File: src/rtl/mc_control_unit_pkg.sv
// Shared encodings for the multi-cycle control unit: ISA opcodes/funcs,
// ALU function codes, FSM states, instruction classes and mux selects.
package mc_control_unit_pkg;

  localparam int WORD_SIZE = 16;

  // Instruction opcodes (IR[15:12]); all R-type and special ops use OPCODE_ALU
  localparam logic [3:0] OPCODE_BNE = 4'd0;
  localparam logic [3:0] OPCODE_BEQ = 4'd1;
  localparam logic [3:0] OPCODE_BGZ = 4'd2;
  localparam logic [3:0] OPCODE_BLZ = 4'd3;
  localparam logic [3:0] OPCODE_ADI = 4'd4;
  localparam logic [3:0] OPCODE_ORI = 4'd5;
  localparam logic [3:0] OPCODE_LHI = 4'd6;
  localparam logic [3:0] OPCODE_LWD = 4'd7;
  localparam logic [3:0] OPCODE_SWD = 4'd8;
  localparam logic [3:0] OPCODE_JMP = 4'd9;
  localparam logic [3:0] OPCODE_JAL = 4'd10;
  localparam logic [3:0] OPCODE_ALU = 4'd15;

  // Function field (IR[5:0]) under OPCODE_ALU
  localparam logic [5:0] INST_FUNC_ADD = 6'd0;
  localparam logic [5:0] INST_FUNC_SHR = 6'd7;
  localparam logic [5:0] INST_FUNC_JPR = 6'd25;
  localparam logic [5:0] INST_FUNC_JRL = 6'd26;
  localparam logic [5:0] INST_FUNC_WWD = 6'd28;
  localparam logic [5:0] INST_FUNC_HLT = 6'd29;

  // ALU function codes; R-type ALU ops 0..7 map one-to-one onto func 0..7
  localparam logic [3:0] FUNC_ADD = 4'd0;
  localparam logic [3:0] FUNC_SUB = 4'd1;
  localparam logic [3:0] FUNC_AND = 4'd2;
  localparam logic [3:0] FUNC_ORR = 4'd3;
  localparam logic [3:0] FUNC_NOT = 4'd4;
  localparam logic [3:0] FUNC_TCP = 4'd5;
  localparam logic [3:0] FUNC_SHL = 4'd6;
  localparam logic [3:0] FUNC_SHR = 4'd7;
  localparam logic [3:0] FUNC_LHI = 4'd8;
  localparam logic [3:0] FUNC_BNE = 4'd9;
  localparam logic [3:0] FUNC_BEQ = 4'd10;
  localparam logic [3:0] FUNC_BGZ = 4'd11;
  localparam logic [3:0] FUNC_BLZ = 4'd12;
  localparam logic [3:0] FUNC_JMP = 4'd13;

  typedef enum logic [2:0] {
    S_IF   = 3'd0,
    S_ID   = 3'd1,
    S_EX   = 3'd2,
    S_MEM  = 3'd3,
    S_WB   = 3'd4,
    S_BR   = 3'd5,
    S_HALT = 3'd6
  } state_t;

  typedef enum logic [3:0] {
    CLS_NOP, CLS_RALU, CLS_ADI, CLS_ORI, CLS_LHI, CLS_LWD, CLS_SWD,
    CLS_BR, CLS_JMP, CLS_JAL, CLS_JPR, CLS_JRL, CLS_WWD, CLS_HLT
  } iclass_t;

  // Datapath mux selects
  localparam logic       SRC_A_PC     = 1'b0;
  localparam logic       SRC_A_REG    = 1'b1;
  localparam logic [1:0] SRC_B_REG    = 2'd0;
  localparam logic [1:0] SRC_B_ONE    = 2'd1;
  localparam logic [1:0] SRC_B_SEXT   = 2'd2;
  localparam logic [1:0] SRC_B_ZEXT   = 2'd3;
  localparam logic [1:0] PCSRC_ALU    = 2'd0;
  localparam logic [1:0] PCSRC_ALUOUT = 2'd1;
  localparam logic [1:0] PCSRC_REG    = 2'd2;
  localparam logic [1:0] WB_ALUOUT    = 2'd0;
  localparam logic [1:0] WB_MDR       = 2'd1;
  localparam logic [1:0] WB_PC        = 2'd2;
  localparam logic [1:0] DST_RT       = 2'd0;
  localparam logic [1:0] DST_RD       = 2'd1;
  localparam logic [1:0] DST_R2       = 2'd2;

endpackage

File: src/rtl/mc_decoder.sv
// Combinational instruction decoder: opcode/func -> instruction class and ALU function.
module mc_decoder
  import mc_control_unit_pkg::*;
(
  input  logic [3:0] opcode,
  input  logic [5:0] func,
  output iclass_t    cls,
  output logic [3:0] alu_func
);

  // Classify the instruction; anything not recognised decodes as a NOP
  always_comb begin
    cls      = CLS_NOP;
    alu_func = FUNC_ADD;
    case (opcode)
      OPCODE_ALU: begin
        if (func <= INST_FUNC_SHR) begin
          cls      = CLS_RALU;
          alu_func = func[3:0];
        end else if (func == INST_FUNC_JPR) begin
          cls = CLS_JPR;
        end else if (func == INST_FUNC_JRL) begin
          cls = CLS_JRL;
        end else if (func == INST_FUNC_WWD) begin
          cls = CLS_WWD;
        end else if (func == INST_FUNC_HLT) begin
          cls = CLS_HLT;
        end
      end
      OPCODE_ADI: cls = CLS_ADI;
      OPCODE_ORI: begin cls = CLS_ORI; alu_func = FUNC_ORR; end
      OPCODE_LHI: begin cls = CLS_LHI; alu_func = FUNC_LHI; end
      OPCODE_LWD: cls = CLS_LWD;
      OPCODE_SWD: cls = CLS_SWD;
      OPCODE_BNE: begin cls = CLS_BR; alu_func = FUNC_BNE; end
      OPCODE_BEQ: begin cls = CLS_BR; alu_func = FUNC_BEQ; end
      OPCODE_BGZ: begin cls = CLS_BR; alu_func = FUNC_BGZ; end
      OPCODE_BLZ: begin cls = CLS_BR; alu_func = FUNC_BLZ; end
      OPCODE_JMP: begin cls = CLS_JMP; alu_func = FUNC_JMP; end
      OPCODE_JAL: begin cls = CLS_JAL; alu_func = FUNC_JMP; end
      default:    cls = CLS_NOP;
    endcase
  end

endmodule

File: src/rtl/mc_control_unit.sv
// Multi-cycle control FSM for the shared 16-bit datapath. Strobes are decoded
// from the current state and IR fields; only the state, branch flag, memory
// wait counter and retired-instruction count are registered.
module mc_control_unit
  import mc_control_unit_pkg::*;
#(
  parameter int MEM_TIMEOUT = 0
) (
  input  logic        clk,
  input  logic        reset,
  input  logic [3:0]  opcode,
  input  logic [5:0]  func,
  input  logic        b_cond,
  input  logic        mem_ack,
  output logic        mem_read,
  output logic        mem_write,
  output logic        i_or_d,
  output logic        ir_write,
  output logic        pc_write,
  output logic        reg_write,
  output logic [1:0]  reg_dst,
  output logic [1:0]  wb_src,
  output logic        alu_src_a,
  output logic [1:0]  alu_src_b,
  output logic [3:0]  alu_func,
  output logic [1:0]  pc_source,
  output logic        output_en,
  output logic        is_halted,
  output logic [15:0] num_inst
);

  localparam logic [15:0] TIMEOUT_LAST = 16'(MEM_TIMEOUT - 1);

  state_t      state_q, state_d;
  logic        flag_q, flag_d;
  logic [15:0] num_inst_q, num_inst_d;
  logic [15:0] wait_q, wait_d;
  logic        retire;
  logic        mem_expired;
  iclass_t     cls;
  logic [3:0]  dec_func;

  mc_decoder u_dec (
    .opcode   (opcode),
    .func     (func),
    .cls      (cls),
    .alu_func (dec_func)
  );

  assign mem_expired = (MEM_TIMEOUT != 0) && (wait_q == TIMEOUT_LAST);
  assign num_inst    = num_inst_q;

  // Next state and per-state strobes; everything is held at its reset value while reset is high
  always_comb begin
    state_d   = state_q;
    flag_d    = flag_q;
    wait_d    = '0;
    retire    = 1'b0;
    mem_read  = 1'b0;
    mem_write = 1'b0;
    i_or_d    = 1'b0;
    ir_write  = 1'b0;
    pc_write  = 1'b0;
    reg_write = 1'b0;
    reg_dst   = DST_RT;
    wb_src    = WB_ALUOUT;
    alu_src_a = SRC_A_PC;
    alu_src_b = SRC_B_REG;
    alu_func  = FUNC_ADD;
    pc_source = PCSRC_ALU;
    output_en = 1'b0;
    is_halted = 1'b0;
    if (!reset) begin
      case (state_q)
        S_IF: begin
          mem_read = 1'b1;
          if (mem_ack) begin
            ir_write = 1'b1;
            state_d  = S_ID;
          end else if (mem_expired) begin
            state_d = S_HALT;
          end else begin
            wait_d = wait_q + 16'd1;
          end
        end
        S_ID: begin
          alu_src_a = SRC_A_PC;
          alu_src_b = SRC_B_ONE;
          pc_source = PCSRC_ALU;
          pc_write  = 1'b1;
          case (cls)
            CLS_HLT: state_d = S_HALT;
            CLS_WWD: begin output_en = 1'b1; retire = 1'b1; state_d = S_IF; end
            CLS_NOP: begin retire = 1'b1; state_d = S_IF; end
            default: state_d = S_EX;
          endcase
        end
        S_EX: begin
          case (cls)
            CLS_RALU: begin
              alu_src_a = SRC_A_REG; alu_src_b = SRC_B_REG; alu_func = dec_func; state_d = S_WB;
            end
            CLS_ADI: begin
              alu_src_a = SRC_A_REG; alu_src_b = SRC_B_SEXT; alu_func = dec_func; state_d = S_WB;
            end
            CLS_ORI, CLS_LHI: begin
              alu_src_a = SRC_A_REG; alu_src_b = SRC_B_ZEXT; alu_func = dec_func; state_d = S_WB;
            end
            CLS_LWD, CLS_SWD: begin
              alu_src_a = SRC_A_REG; alu_src_b = SRC_B_SEXT; alu_func = FUNC_ADD; state_d = S_MEM;
            end
            CLS_BR: begin
              alu_src_a = SRC_A_REG; alu_src_b = SRC_B_REG; alu_func = dec_func;
              flag_d    = b_cond;
              state_d   = S_BR;
            end
            CLS_JMP, CLS_JAL: begin
              alu_func  = FUNC_JMP; alu_src_a = SRC_A_PC; alu_src_b = SRC_B_SEXT;
              pc_write  = 1'b1; retire = 1'b1; state_d = S_IF;
              // PC already holds PC+1, so the link value is simply the PC
              if (cls == CLS_JAL) begin
                reg_write = 1'b1; reg_dst = DST_R2; wb_src = WB_PC;
              end
            end
            CLS_JPR, CLS_JRL: begin
              pc_source = PCSRC_REG; pc_write = 1'b1; retire = 1'b1; state_d = S_IF;
              if (cls == CLS_JRL) begin
                reg_write = 1'b1; reg_dst = DST_R2; wb_src = WB_PC;
              end
            end
            default: begin retire = 1'b1; state_d = S_IF; end
          endcase
        end
        S_BR: begin
          alu_func  = FUNC_ADD;
          alu_src_a = SRC_A_PC;
          alu_src_b = SRC_B_SEXT;
          pc_source = PCSRC_ALU;
          pc_write  = flag_q;
          retire    = 1'b1;
          state_d   = S_IF;
        end
        S_MEM: begin
          i_or_d = 1'b1;
          if (cls == CLS_LWD) mem_read = 1'b1;
          else                mem_write = 1'b1;
          if (mem_ack) begin
            if (cls == CLS_LWD) begin
              state_d = S_WB;
            end else begin
              retire  = 1'b1;
              state_d = S_IF;
            end
          end else if (mem_expired) begin
            state_d = S_HALT;
          end else begin
            wait_d = wait_q + 16'd1;
          end
        end
        S_WB: begin
          reg_write = 1'b1;
          wb_src    = (cls == CLS_LWD)  ? WB_MDR : WB_ALUOUT;
          reg_dst   = (cls == CLS_RALU) ? DST_RD : DST_RT;
          retire    = 1'b1;
          state_d   = S_IF;
        end
        S_HALT: is_halted = 1'b1;
        default: state_d = S_IF;
      endcase
    end
  end

  // Retired-instruction counter wraps naturally at 16 bits
  always_comb begin
    num_inst_d = retire ? num_inst_q + 16'd1 : num_inst_q;
  end

  // State, branch flag, wait counter and instruction count
  always_ff @(posedge clk or posedge reset) begin
    if (reset) begin
      state_q    <= S_IF;
      flag_q     <= 1'b0;
      num_inst_q <= '0;
      wait_q     <= '0;
    end else begin
      state_q    <= state_d;
      flag_q     <= flag_d;
      num_inst_q <= num_inst_d;
      wait_q     <= wait_d;
    end
  end

endmodule

File: config.mk
export PLATFORM = ihp-sg13g2
export DESIGN_NAME = mc_control_unit
export DESIGN_NICKNAME = d
export VERILOG_FILES = /design/src/rtl/mc_control_unit_pkg.sv /design/src/rtl/mc_decoder.sv /design/src/rtl/mc_control_unit.sv
export SDC_FILE = /design/constraint.sdc
export NUM_CORES = 1
export LEC_CHECK = 0
export ABC_AREA = 1
export BUFFER_PORTS_ARGS = -buffer_cell sg13g2_buf_2
export CELL_PAD_IN_SITES_DETAIL_PLACEMENT = 1
export CELL_PAD_IN_SITES_GLOBAL_PLACEMENT = 1
export CORE_MARGIN = 20
export CORE_UTILIZATION = 28
export CTS_CLUSTER_SIZE = 7
export DETAILED_ROUTE_END_ITERATION = 8
export PLACE_DENSITY = 0.6
export SLEW_MARGIN = 10
export SYNTH_ARGS = -nofsm -noshare
export SYNTH_HDL_FRONTEND = slang
export SYNTH_HIERARCHICAL = 1
export SYNTH_SLANG_ARGS = --single-unit
File: constraint.sdc
create_clock -name clk -period 1.6 [get_ports clk]
set_input_delay 0.16 -clock clk [delete_from_list [all_inputs] [get_ports clk]]
set_output_delay 0.16 -clock clk [all_outputs]
set_load 0.02 [all_outputs]
==> run metrics, run 1 <==
fraction of layout cells with a size suffix above 1=0.2764; hold path start=b_cond; distinct cell type count after synthesis=24; Compound-Gate Fraction of Synth Area=0.08893; routability cong.=0.5017; largest net degree at the start of global routing=9; Register-to-Register Setup Slack=0.26 ns; first-pass GRT wire length=12080 microns; RR Startpoint=state_q[0]; Pins Over Slew Limit=0; Mapped Nets=268; CP Launch Type=primary input; crit path capture=alu_func[3]; DRT Pass-1 Iters=4; Worst Hold Class=in2reg; Pwr per Cell Area=460.4 mW/mm^2; most frequent cell after synthesis=nand2_1; flops & latches, synth=20; overall via count from detail_route=1931; Leak=353.2 nW; Tot Pwr=0.001869 W; worst path required time=1.44 ns; Detail Placement HPWL=6466 microns; Top FF cell, synth=dfrbpq_1; PortBufs=49; CTS Root Cell=buf_4; io pins=51; top cells by count, synth=nand2_1 (51), inv_1 (36), nor2_1 (33); Tmin final=1.535 ns; drt total wl=7883 microns; post-synthesis simple-gate area fraction=0.4256; Die X=142.4 microns; pins over their fanout limit=0; Longest Clk Path Bufs=2; vias per cell=5.233; DP Worst Slack=-0.1030 ns; Max-Cap Viols=0; vias in the first global route=2059; nets=385; ANT nets after route=0; largest family of logic cells by synthesized area=simple AND/OR/NAND/NOR gates; post-synthesis xor/xnor area fraction=0.05436; Peak VDD IR=3.145 mV; die area=0.02028 sq mm; clk sinks=20; # setup viols final=0; Num CTS Buffers=5; r2r endpoint=num_inst[1]; core area=0.01005 sq mm; Critical Path Start=opcode[3]; H-tree depth=2; initial antenna violation count=0; Mapped Cells=254; GRT Overall Usage=0.05224; setup ws final=0.06540 ns; final hold viol count=0; CTS tree=done; insertion delay to the later sink of the worst-skew pair=0.19 ns; initial core utilization=0.2923; Yosys top cell area share=0.3335; final non-filler cell total=369; status=completed; Post-Place Cells=349; Clock Skews=0.002306 ns; Yosys top cell by area=dfrbpq_1; Die Span Y=142.4 microns; crit-path max FO=5; Seq/Total Area, Yosys=0.3335; multiplexer share of the synthesized area=0.006177; per-cell routed wire length=21.36 microns; mean area per synthesized cell=11.57 sq um; gr ovfl total=0; Arr. time, crit path=1.37 ns; DRC violations left=0; hold buffer count at cts=0; R2R depth=9; Rows=26; Ys Warns=4; Critical Path End Type=output port; dominant cells by area after synthesis=dfrbpq_1 (33%), nand2_1 (13%), nor2_1 (8.2%); Area Overhead vs Synth=38.17%; Final Cycle Share=0.9591; Crit Path Class=in2out; Mapped Area=0.002938 sq mm; final core occ=0.4039; 1st-iter DRT viols=96; Max Clock Freq=651.6 MHz; Least-Margin Pin Slew=0.2722 ns; worst rel slew slack=0.8915; clock slew at reported path FFs=0.04 ns; n_taps=0; Antenna Cells=0
[area by class of cell]
class,count,area [sq um]
timing repair buffer,113,976.1
sequential,20,979.8
inverter,41,250.4
fill,797,5989
clock buffer,5,72.58
tie,1,7.258
multi-input combinational,189,1773
[repair_timing]
item,4_1_cts,5_1_grt
setup endpoints to repair,6,29
pin swaps,1,13
setup buffers,1,14
gates resized for setup,2,34
[critical path: stages]
cell,delay [ns]
buf_2,0.07
buf_1,0.08
buf_2,0.08
o21ai_1,0.08
buf_1,0.09
nand2_1,0.04
nand2_2,0.10
nor2_2,0.10
buf_2,0.13
inv_2,0.04
nand3_1,0.05
nand2_2,0.06
inv_4,0.04
nand2_1,0.05
a21oi_1,0.08
buf_2,0.12
[kinds of logic after synthesis]
family | Yosys count
AO/OA/AOI/OAI | 28
other | 1
multiplexers | 1
XOR/XNOR | 11
buffers and inverters | 44
AND/OR/NAND/NOR | 149
flip-flops | 20
[flip-flops by register name (all words and copies together) (netlist names)]
| register | count |
|---|---|
| num_inst | 16 |
| flag_q | 1 |
| state_q | 3 |
[layer usage]
metal | global-route usage | wire length (microns) | up-vias
Metal5 | 0 | 0 | -
Metal4 | 0 | 87 | 0
Metal3 | 0.08259 | 3291 | 16
Metal2 | 0.1322 | 4504 | 851
Metal1 | - | - | 1064
[worst min path at each step]
| stage | endpoint | slack, ns | depth (start not counted) |
|---|---|---|---|
| 2_1_floorplan | flag_q | 0.29 | 1 |
| 5_1_grt | flag_q | 0.16 | 2 |
| 3_3_place_gp | num_inst[12] | 0.29 | 2 |
| 3_5_place_dp | num_inst[12] | 0.30 | 2 |
| 4_1_cts | flag_q | 0.16 | 2 |
| 6_report | flag_q | 0.17 | 2 |
[power breakdown]
group / switching, W / internal (W)
registers: 0.0000900 / 0.000830
logic: 0.000447 / 0.000284
clock network: 0.000102 / 0.000115
total: 0.000639 / 0.00123
[per-stage QoR]
| step | hold WS (ns) | setup TNS (ns) | area [sq um] |
|---|---|---|---|
| 4_1_cts | 0.1611 | 0 | 3818 |
| 6_report | 0.1660 | 0 | 4059 |
| 2_1_floorplan | 0.2891 | 0 | 2938 |
| 3_3_place_gp | 0.2942 | -0.6874 | 3721 |
| 3_5_place_dp | 0.2990 | -0.7063 | 3721 |
| 5_1_grt | 0.1578 | -0.3235 | 4059 |
[placed cells by master, fill, tap and decap left out]
master and count:
nand3_1 23, xnor2_1 11, buf_4 6, buf_1 54, nor3_1 15, buf_8 3, inv_1 32, nand2_1 42
a221oi_1 1, nor3_2 4, mux2_1 1, inv_4 3, o21ai_1 12, nand4_1 4, nor4_1 1, buf_2 55
nand2b_1 2, nor2_1 24, and3_1 3, dfrbpq_1 20, a21oi_1 12, nor2b_1 8, inv_2 6, nand2_2 10
nor2_2 13, a21oi_2 2, tielo 1, a22oi_1 1
Power figures use the tool's default switching activity.
==> run 2, diff against run 1 <==
--- a/config.mk
+++ b/config.mk
@@ -13,7 +13,8 @@
 export CORE_UTILIZATION = 28
 export CTS_CLUSTER_SIZE = 7
 export DETAILED_ROUTE_END_ITERATION = 8
-export PLACE_DENSITY = 0.6
+export PLACE_DENSITY = 0.58
+export SETUP_SLACK_MARGIN = 0.5
 export SLEW_MARGIN = 10
 export SYNTH_ARGS = -nofsm -noshare
 export SYNTH_HDL_FRONTEND = slang
==> constraint.sdc (replaced) <==
create_clock -name clk -period 1.5 [get_ports clk]
set_input_delay 0.15 -clock clk [delete_from_list [all_inputs] [get_ports clk]]
set_output_delay 0.15 -clock clk [all_outputs]
set_load 0.02 [all_outputs]
==> run 2 against run 1 <==
Compared with the run above: the run now ends with negative setup slack unresolved; hold slack lost 0.0089 ns; via count grew 9.8%; critical endpoint is now mem_read; total power grew 23%; final cell count grew 12%; first-iteration DRC count shrank 21%.
==> run metrics, run 2 (synthesis gave the netlist of run 1 again) <==
R2R depth=9 (unchanged); Die X=142.4 microns (unchanged); Area Overhead vs Synth=74.00%; pins over their fanout limit=0 (unchanged); H-tree depth=2 (unchanged); nets=428 (+11%); CP Launch Type=primary input; CTS Root Cell=buf_4; ANT nets after route=0 (unchanged); initial core utilization=0.2923 (unchanged); GRT Overall Usage=0.05987 (+0.007636); PortBufs=49 (unchanged); first-pass GRT wire length=13660 microns (+13%); worst rel slew slack=0.9167 (+0.02524); Arr. time, crit path=1.35 ns (-0.02 ns); fraction of layout cells with a size suffix above 1=0.4515 (+0.1750); vias per cell=5.148 (-1.6%); Num CTS Buffers=5 (unchanged); Die Span Y=142.4 microns (unchanged); die area=0.02028 sq mm (unchanged); max reg flops=16 (unchanged); Max-Cap Viols=0 (unchanged); 1st-iter DRT viols=76 (-21%); status=complete, but fails checks; Pins Over Slew Limit=0 (unchanged); Rows=26 (unchanged); per-cell routed wire length=22.68 microns (+6.2%); largest net degree at the start of global routing=9 (unchanged); # setup viols final=1 (+1); drt total wl=9345 microns (+19%); core area=0.01005 sq mm (unchanged); Detail Placement HPWL=6619 microns (+2.4%); hold depth=2 (unchanged); gr ovfl total=0 (unchanged); hold path start=b_cond; # fillers=743 (-6.8%); worst path required time=1.35 ns (-0.09 ns); RR Startpoint=state_q[1]; DRT Pass-1 Iters=4 (unchanged); routability cong.=0.5115 (+2.0%); most common cell after layout, fill and taps aside=buf_1; Worst Hold Class=in2reg; Pwr per Cell Area=450.2 mW/mm^2 (-2.2%); Clock Skews=0.003714 ns (+0.001408 ns); RSZ-0062 raised after global routing=yes; vias in the first global route=2169 (+5.3%); Tmin final=1.504 ns; setup ws final=-0.003530 ns (-0.06893 ns); Leak=306.8 nW (-13%); DRC violations left=0 (unchanged); final core occ=0.5087 (+0.1047); clk sinks=20 (unchanged); r2r endpoint=num_inst[8]; Longest Clk Path Bufs=2 (unchanged); Final Cycle Share=1.002; CTS tree=done; initial antenna violation count=0 (unchanged); insertion delay to the later sink of the worst-skew pair=0.19 ns (about the same); io pins=51 (unchanged); Hold WS=0.1571 ns (-0.008891 ns); crit-path max FO=4 (-1); Max Clock Freq=665.1 MHz; Least-Margin Pin Slew=0.2089 ns (-0.06328 ns); failing checks=negative setup slack; overall via count from detail_route=2121 (+9.8%); hold endpoint=flag_q; Register-to-Register Setup Slack=0.21 ns (-0.05 ns); clock slew at reported path FFs=0.04 ns (about the same); n_taps=0 (unchanged); final hold viol count=0 (unchanged); most frequent cells in the layout=buf_1 (70), buf_2 (60), nand2_1 (30); Critical Path End Type=output port; Peak VDD IR=4.289 mV (+36%); Antenna Cells=0 (unchanged); Crit Path Class=in2out; FF/Latch Area=985.2 sq um (+0.56%); area of the multi-input gates=0.001996 sq mm (+13%)
-- run 2: changes by cell type in the layout (fill, tap and decap cells not counted), moves of 12 or more --
cell | previous run | this run
nor3_1 | 15 | 3
nand2_1 | 42 | 30
buf_8 | 3 | 20
buf_1 | 54 | 70
nand2_2 | 10 | 22
nor3_2 | 4 | 16
-- run 2: per-layer routing --
| layer | wire, microns | track usage |
|---|---|---|
| Metal2 | 5690 | 0.1698 |
| Metal3 | 3547 | 0.08082 |
| Metal4 | 107 | 0 |
| Metal5 | 0 | 0 |
-- run 2: area by class of cell --
| type | count | area share |
|---|---|---|
| Clock buffer | 5 | 0.01420 |
| Inverter | 41 | 0.05573 |
| Multi-Input combinational cell | 189 | 0.3905 |
| Sequential cell | 20 | 0.1928 |
| Tie cell | 1 | 0.001420 |
| Timing Repair Buffer | 156 | 0.3454 |
-- run 2: worst max path at each step --
stage          startpoint            to  slack (ns)
2_1_floorplan   opcode[1]   num_inst[2]        0.04
3_3_place_gp    opcode[2]  num_inst[15]       -0.16
3_5_place_dp    opcode[2]  num_inst[15]       -0.15
4_1_cts           func[3]  alu_src_b[1]        0.06
5_1_grt         opcode[1]      mem_read       -0.08
6_report        opcode[1]      mem_read      -0.004
-- run 2: power by group --
group	internal (W)	switching, W
Clock	0.000122	0.000112
Combinational	0.000490	0.000579
Sequential	0.000893	0.000104
-- run 2: worst max-delay path, stage by stage --
cell     delay, ns
buf_16        0.06
buf_8         0.07
o21ai_1       0.15
nand2_2       0.08
o21ai_1       0.04
buf_2         0.12
buf_2         0.09
nand2_2       0.06
buf_2         0.08
nor2_2        0.10
buf_2         0.11
nand2_2       0.06
a21oi_2       0.09
buf_8         0.09
-- run 2: repair_timing --
item / CTS / global route
hold endpoints to repair: 0 / 0
setup buffers: 30 / 16
hold buffers: 0 / 0
setup endpoints to repair: 39 / 40
pin swaps: 25 / 40
resized for setup: 57 / 67
-- run 2: stage by stage --
stage	setup WS [ns]	power, W	TNS [ns]	instances	area, sq um
3_3_place_gp	-0.1570	0.001755	-1.868	361	3908
2_1_floorplan	0.03557	0.001452	0	254	3032
6_report	-0.003530	0.002301	-0.003530	412	5111
4_1_cts	0.05657	0.002157	0	396	4596
3_5_place_dp	-0.1504	0.001769	-2.143	361	3908
5_1_grt	-0.08399	0.002443	-1.234	412	5111
==> run 3, diff against run 2 <==
--- a/config.mk
+++ b/config.mk
@@ -9,6 +9,7 @@
 export BUFFER_PORTS_ARGS = -buffer_cell sg13g2_buf_2
 export CELL_PAD_IN_SITES_DETAIL_PLACEMENT = 1
 export CELL_PAD_IN_SITES_GLOBAL_PLACEMENT = 1
+export CORE_ASPECT_RATIO = 0.5
 export CORE_MARGIN = 20
 export CORE_UTILIZATION = 28
 export CTS_CLUSTER_SIZE = 7
==> run 3 against run 2 <==
Compared with the run above: the flow still finishes with violations (negative setup slack); clock skew about the same; first-iteration DRC count grew 45%; sequential share of layout area shrank 0.42 points; fmax decreased by 4.7%; critical endpoint is now reg_dst[0]; critical path depth grew 2.
==> run metrics, run 3 (synthesis gave the netlist of run 1 again) <==
fraction of layout cells with a size suffix above 1=0.4190 (-0.03241); Metal4 routed WL=173 microns (+62%); Post-Place Cells=368 (+1.9%); Tmin final=1.577 ns (+0.07374 ns); largest net degree at the start of global routing=9 (unchanged); CP Launch Type=primary input; Pwr per Cell Area=463.3 mW/mm^2 (+2.9%); DRC violations left=0 (unchanged); Crit Path Class=in2out; worst path required time=1.35 ns (about the same); Clock Power Share=0.156 (+0.054); RR Startpoint=state_q[1]; Flop pwr share=0.411 (-0.022); initial antenna violation count=0 (unchanged); Least-Margin Pin Slew=0.2604 ns (+0.05154 ns); Hold WS=0.1976 ns (+0.04049 ns); overall via count from detail_route=2259 (+6.5%); hold path start=b_cond; switching power share of the total=0.3365 (-0.009039); die area=0.02078 sq mm (+2.4%); final instance area=0.005225 sq mm (+2.2%); Detail Placement HPWL=6859 microns (+3.6%); Area after DPL=0.003970 sq mm (+1.6%); Max Clock Freq=634.0 MHz (-4.7%); Pins Over Slew Limit=0 (unchanged); PortBufs=49 (unchanged); Clock Skews=0.004066 ns (+0.0003520 ns); Peak VDD IR=6.185 mV (+44%); vias in the first global route=2297 (+5.9%); clk sinks=20 (unchanged); first-pass GRT wire length=14430 microns (+5.6%); WL Metal2=6021 microns (+5.8%); Die Span Y=112.4 microns (-21%); RSZ-0062 raised after global routing=yes; FF/Latch Area=985.2 sq um (unchanged); Pint=0.001606 W (+6.7%); status=complete, but fails checks; n_taps=0 (unchanged); combinational share of power=0.432 (-0.033); Leak=285.0 nW (-7.1%); Num CTS Buffers=5 (unchanged); vias per cell=5.379 (+4.5%); Worst Hold Class=in2reg; # setup viols final=12 (+11); max layer used=Metal4; clock slew at reported path FFs=0.03 ns (about the same); Antenna Cells=0 (unchanged); worst rel slew slack=0.8961 (-0.02055); Critical Path Start=opcode[1]; routability cong.=0.5084 (-0.61%); failing checks=negative setup slack; core area=0.009830 sq mm (-2.2%); DRT Pass-1 Iters=6 (+2); Area Overhead vs Synth=77.89%; Metal3 routed WL=3873 microns (+9.2%); setup ws final=-0.07727 ns (-0.07374 ns); nets=436 (+1.9%); pins over their fanout limit=0 (unchanged); 1st-iter DRT viols=110 (+45%); crit-path max FO=4 (unchanged); most frequent cells in the layout=buf_1 (83), buf_2 (51), nand2_2 (28); gr ovfl total=0 (unchanged); Rows=18 (-31%); area of the multi-input gates=0.001958 sq mm (-1.9%); Arr. time, crit path=1.43 ns (+0.08 ns); # fillers=729 (-1.9%); GRT Overall Usage=0.05894 (-0.0009282); Max-Cap Viols=0 (unchanged); Final Cycle Share=1.052 (+0.04916); ANT nets after route=0 (unchanged); drt total wl=10070 microns (+7.7%); Longest Clk Path Bufs=2 (unchanged); sw power=0.0008146 W (+2.4%); final hold viol count=0 (unchanged); insertion delay to the later sink of the worst-skew pair=0.14 ns (-0.05 ns); Die X=184.9 microns (+30%); H-tree depth=2 (unchanged); per-cell routed wire length=23.97 microns (+5.7%); max reg flops=16 (unchanged); final non-filler cell total=420 (+1.9%); most common cell after layout, fill and taps aside=buf_1; Tot Pwr=0.002421 W (+5.2%); CTS Root Cell=buf_8; CTS tree=done; io pins=51 (unchanged); initial core utilization=0.2988 (+0.006475); Critical Path End Type=output port
run 3: cell count changes in the layout (fill, tap and decap cells not counted):
| cell | before | now |
|---|---|---|
| inv_2 | 12 | 8 |
| buf_1 | 70 | 83 |
| nor3_1 | 3 | 9 |
| nand2_1 | 30 | 24 |
| inv_1 | 23 | 25 |
| inv_8 | 1 | 3 |
| nor3_2 | 16 | 10 |
| buf_2 | 60 | 51 |
| a21oi_1 | 5 | 8 |
| buf_4 | 6 | 3 |
| a21oi_2 | 9 | 6 |
| buf_8 | 20 | 27 |
| nand2_2 | 22 | 28 |
run 3: worst max-delay path, stage by stage:
cell and delay (ns):
buf_16 0.05, nand2_2 0.06, nor2_2 0.11, nand2b_1 0.12, o21ai_1 0.10, buf_2 0.14
buf_1 0.10, nor2_2 0.04, inv_2 0.04, buf_1 0.07, buf_1 0.07, buf_1 0.07
buf_1 0.07, buf_2 0.08, nor3_2 0.04, buf_2 0.10
run 3: final timing paths:
| check | endpoint | cells after the start | slack [ns] |
|---|---|---|---|
| worst min-delay path | flag_q | 2 | 0.20 |
| worst max-delay path | reg_dst[0] | 16 | -0.08 |
| worst max register to register | num_inst[0] | 10 | 0.20 |
| max in group asynchronous | num_inst[2] | 4 | 0.77 |
| worst min register to register | num_inst[12] | 2 | 0.30 |
| min in group asynchronous | flag_q | 2 | 0.27 |
run 3: metrics by stage:
stage / util / setup WS, ns / TNS (ns)
floorplan: - / 0.03557 / 0
global placement: 0.4038 / -0.1966 / -3.361
detailed placement: 0.4038 / -0.2255 / -4.154
CTS: 0.4919 / 0.04496 / 0
global route: 0.5316 / -0.1670 / -2.706
finish: 0.5316 / -0.07727 / -0.3399
run 3: timing repair:
item | 4_1_cts | 5_1_grt
hold endpoints to repair | 0 | 0
setup buffers | 30 | 17
pin swaps | 30 | 30
setup endpoints to repair | 39 | 39
gates resized for setup | 74 | 44
hold buffers | 0 | 0
run 3: layout make-up:
| cell class | count | area share |
|---|---|---|
| Sequential cell | 20 | 0.1885 |
| Multi-Input combinational cell | 189 | 0.3747 |
| Timing Repair Buffer | 164 | 0.3549 |
| Clock buffer | 5 | 0.02257 |
| Tie cell | 1 | 0.001389 |
| Inverter | 41 | 0.05799 |
run 3: power by group through the flow:
stage	Sequential (W)	Clock, W	Combinational (W)
6_report	0.000996	0.000378	0.00105
4_1_cts	0.000996	0.000388	0.000927
5_1_grt	0.00102	0.000406	0.00113
3_5_place_dp	0.000991	0	0.000793
3_3_place_gp	0.000987	0	0.000774
2_1_floorplan	0.00101	0	0.000444
run 3: layer usage:
layer	vias up	GRT usage
Metal3	36	0.08427
Metal5	-	0
Metal2	1058	0.1617
Metal1	1165	-
Metal4	0	0
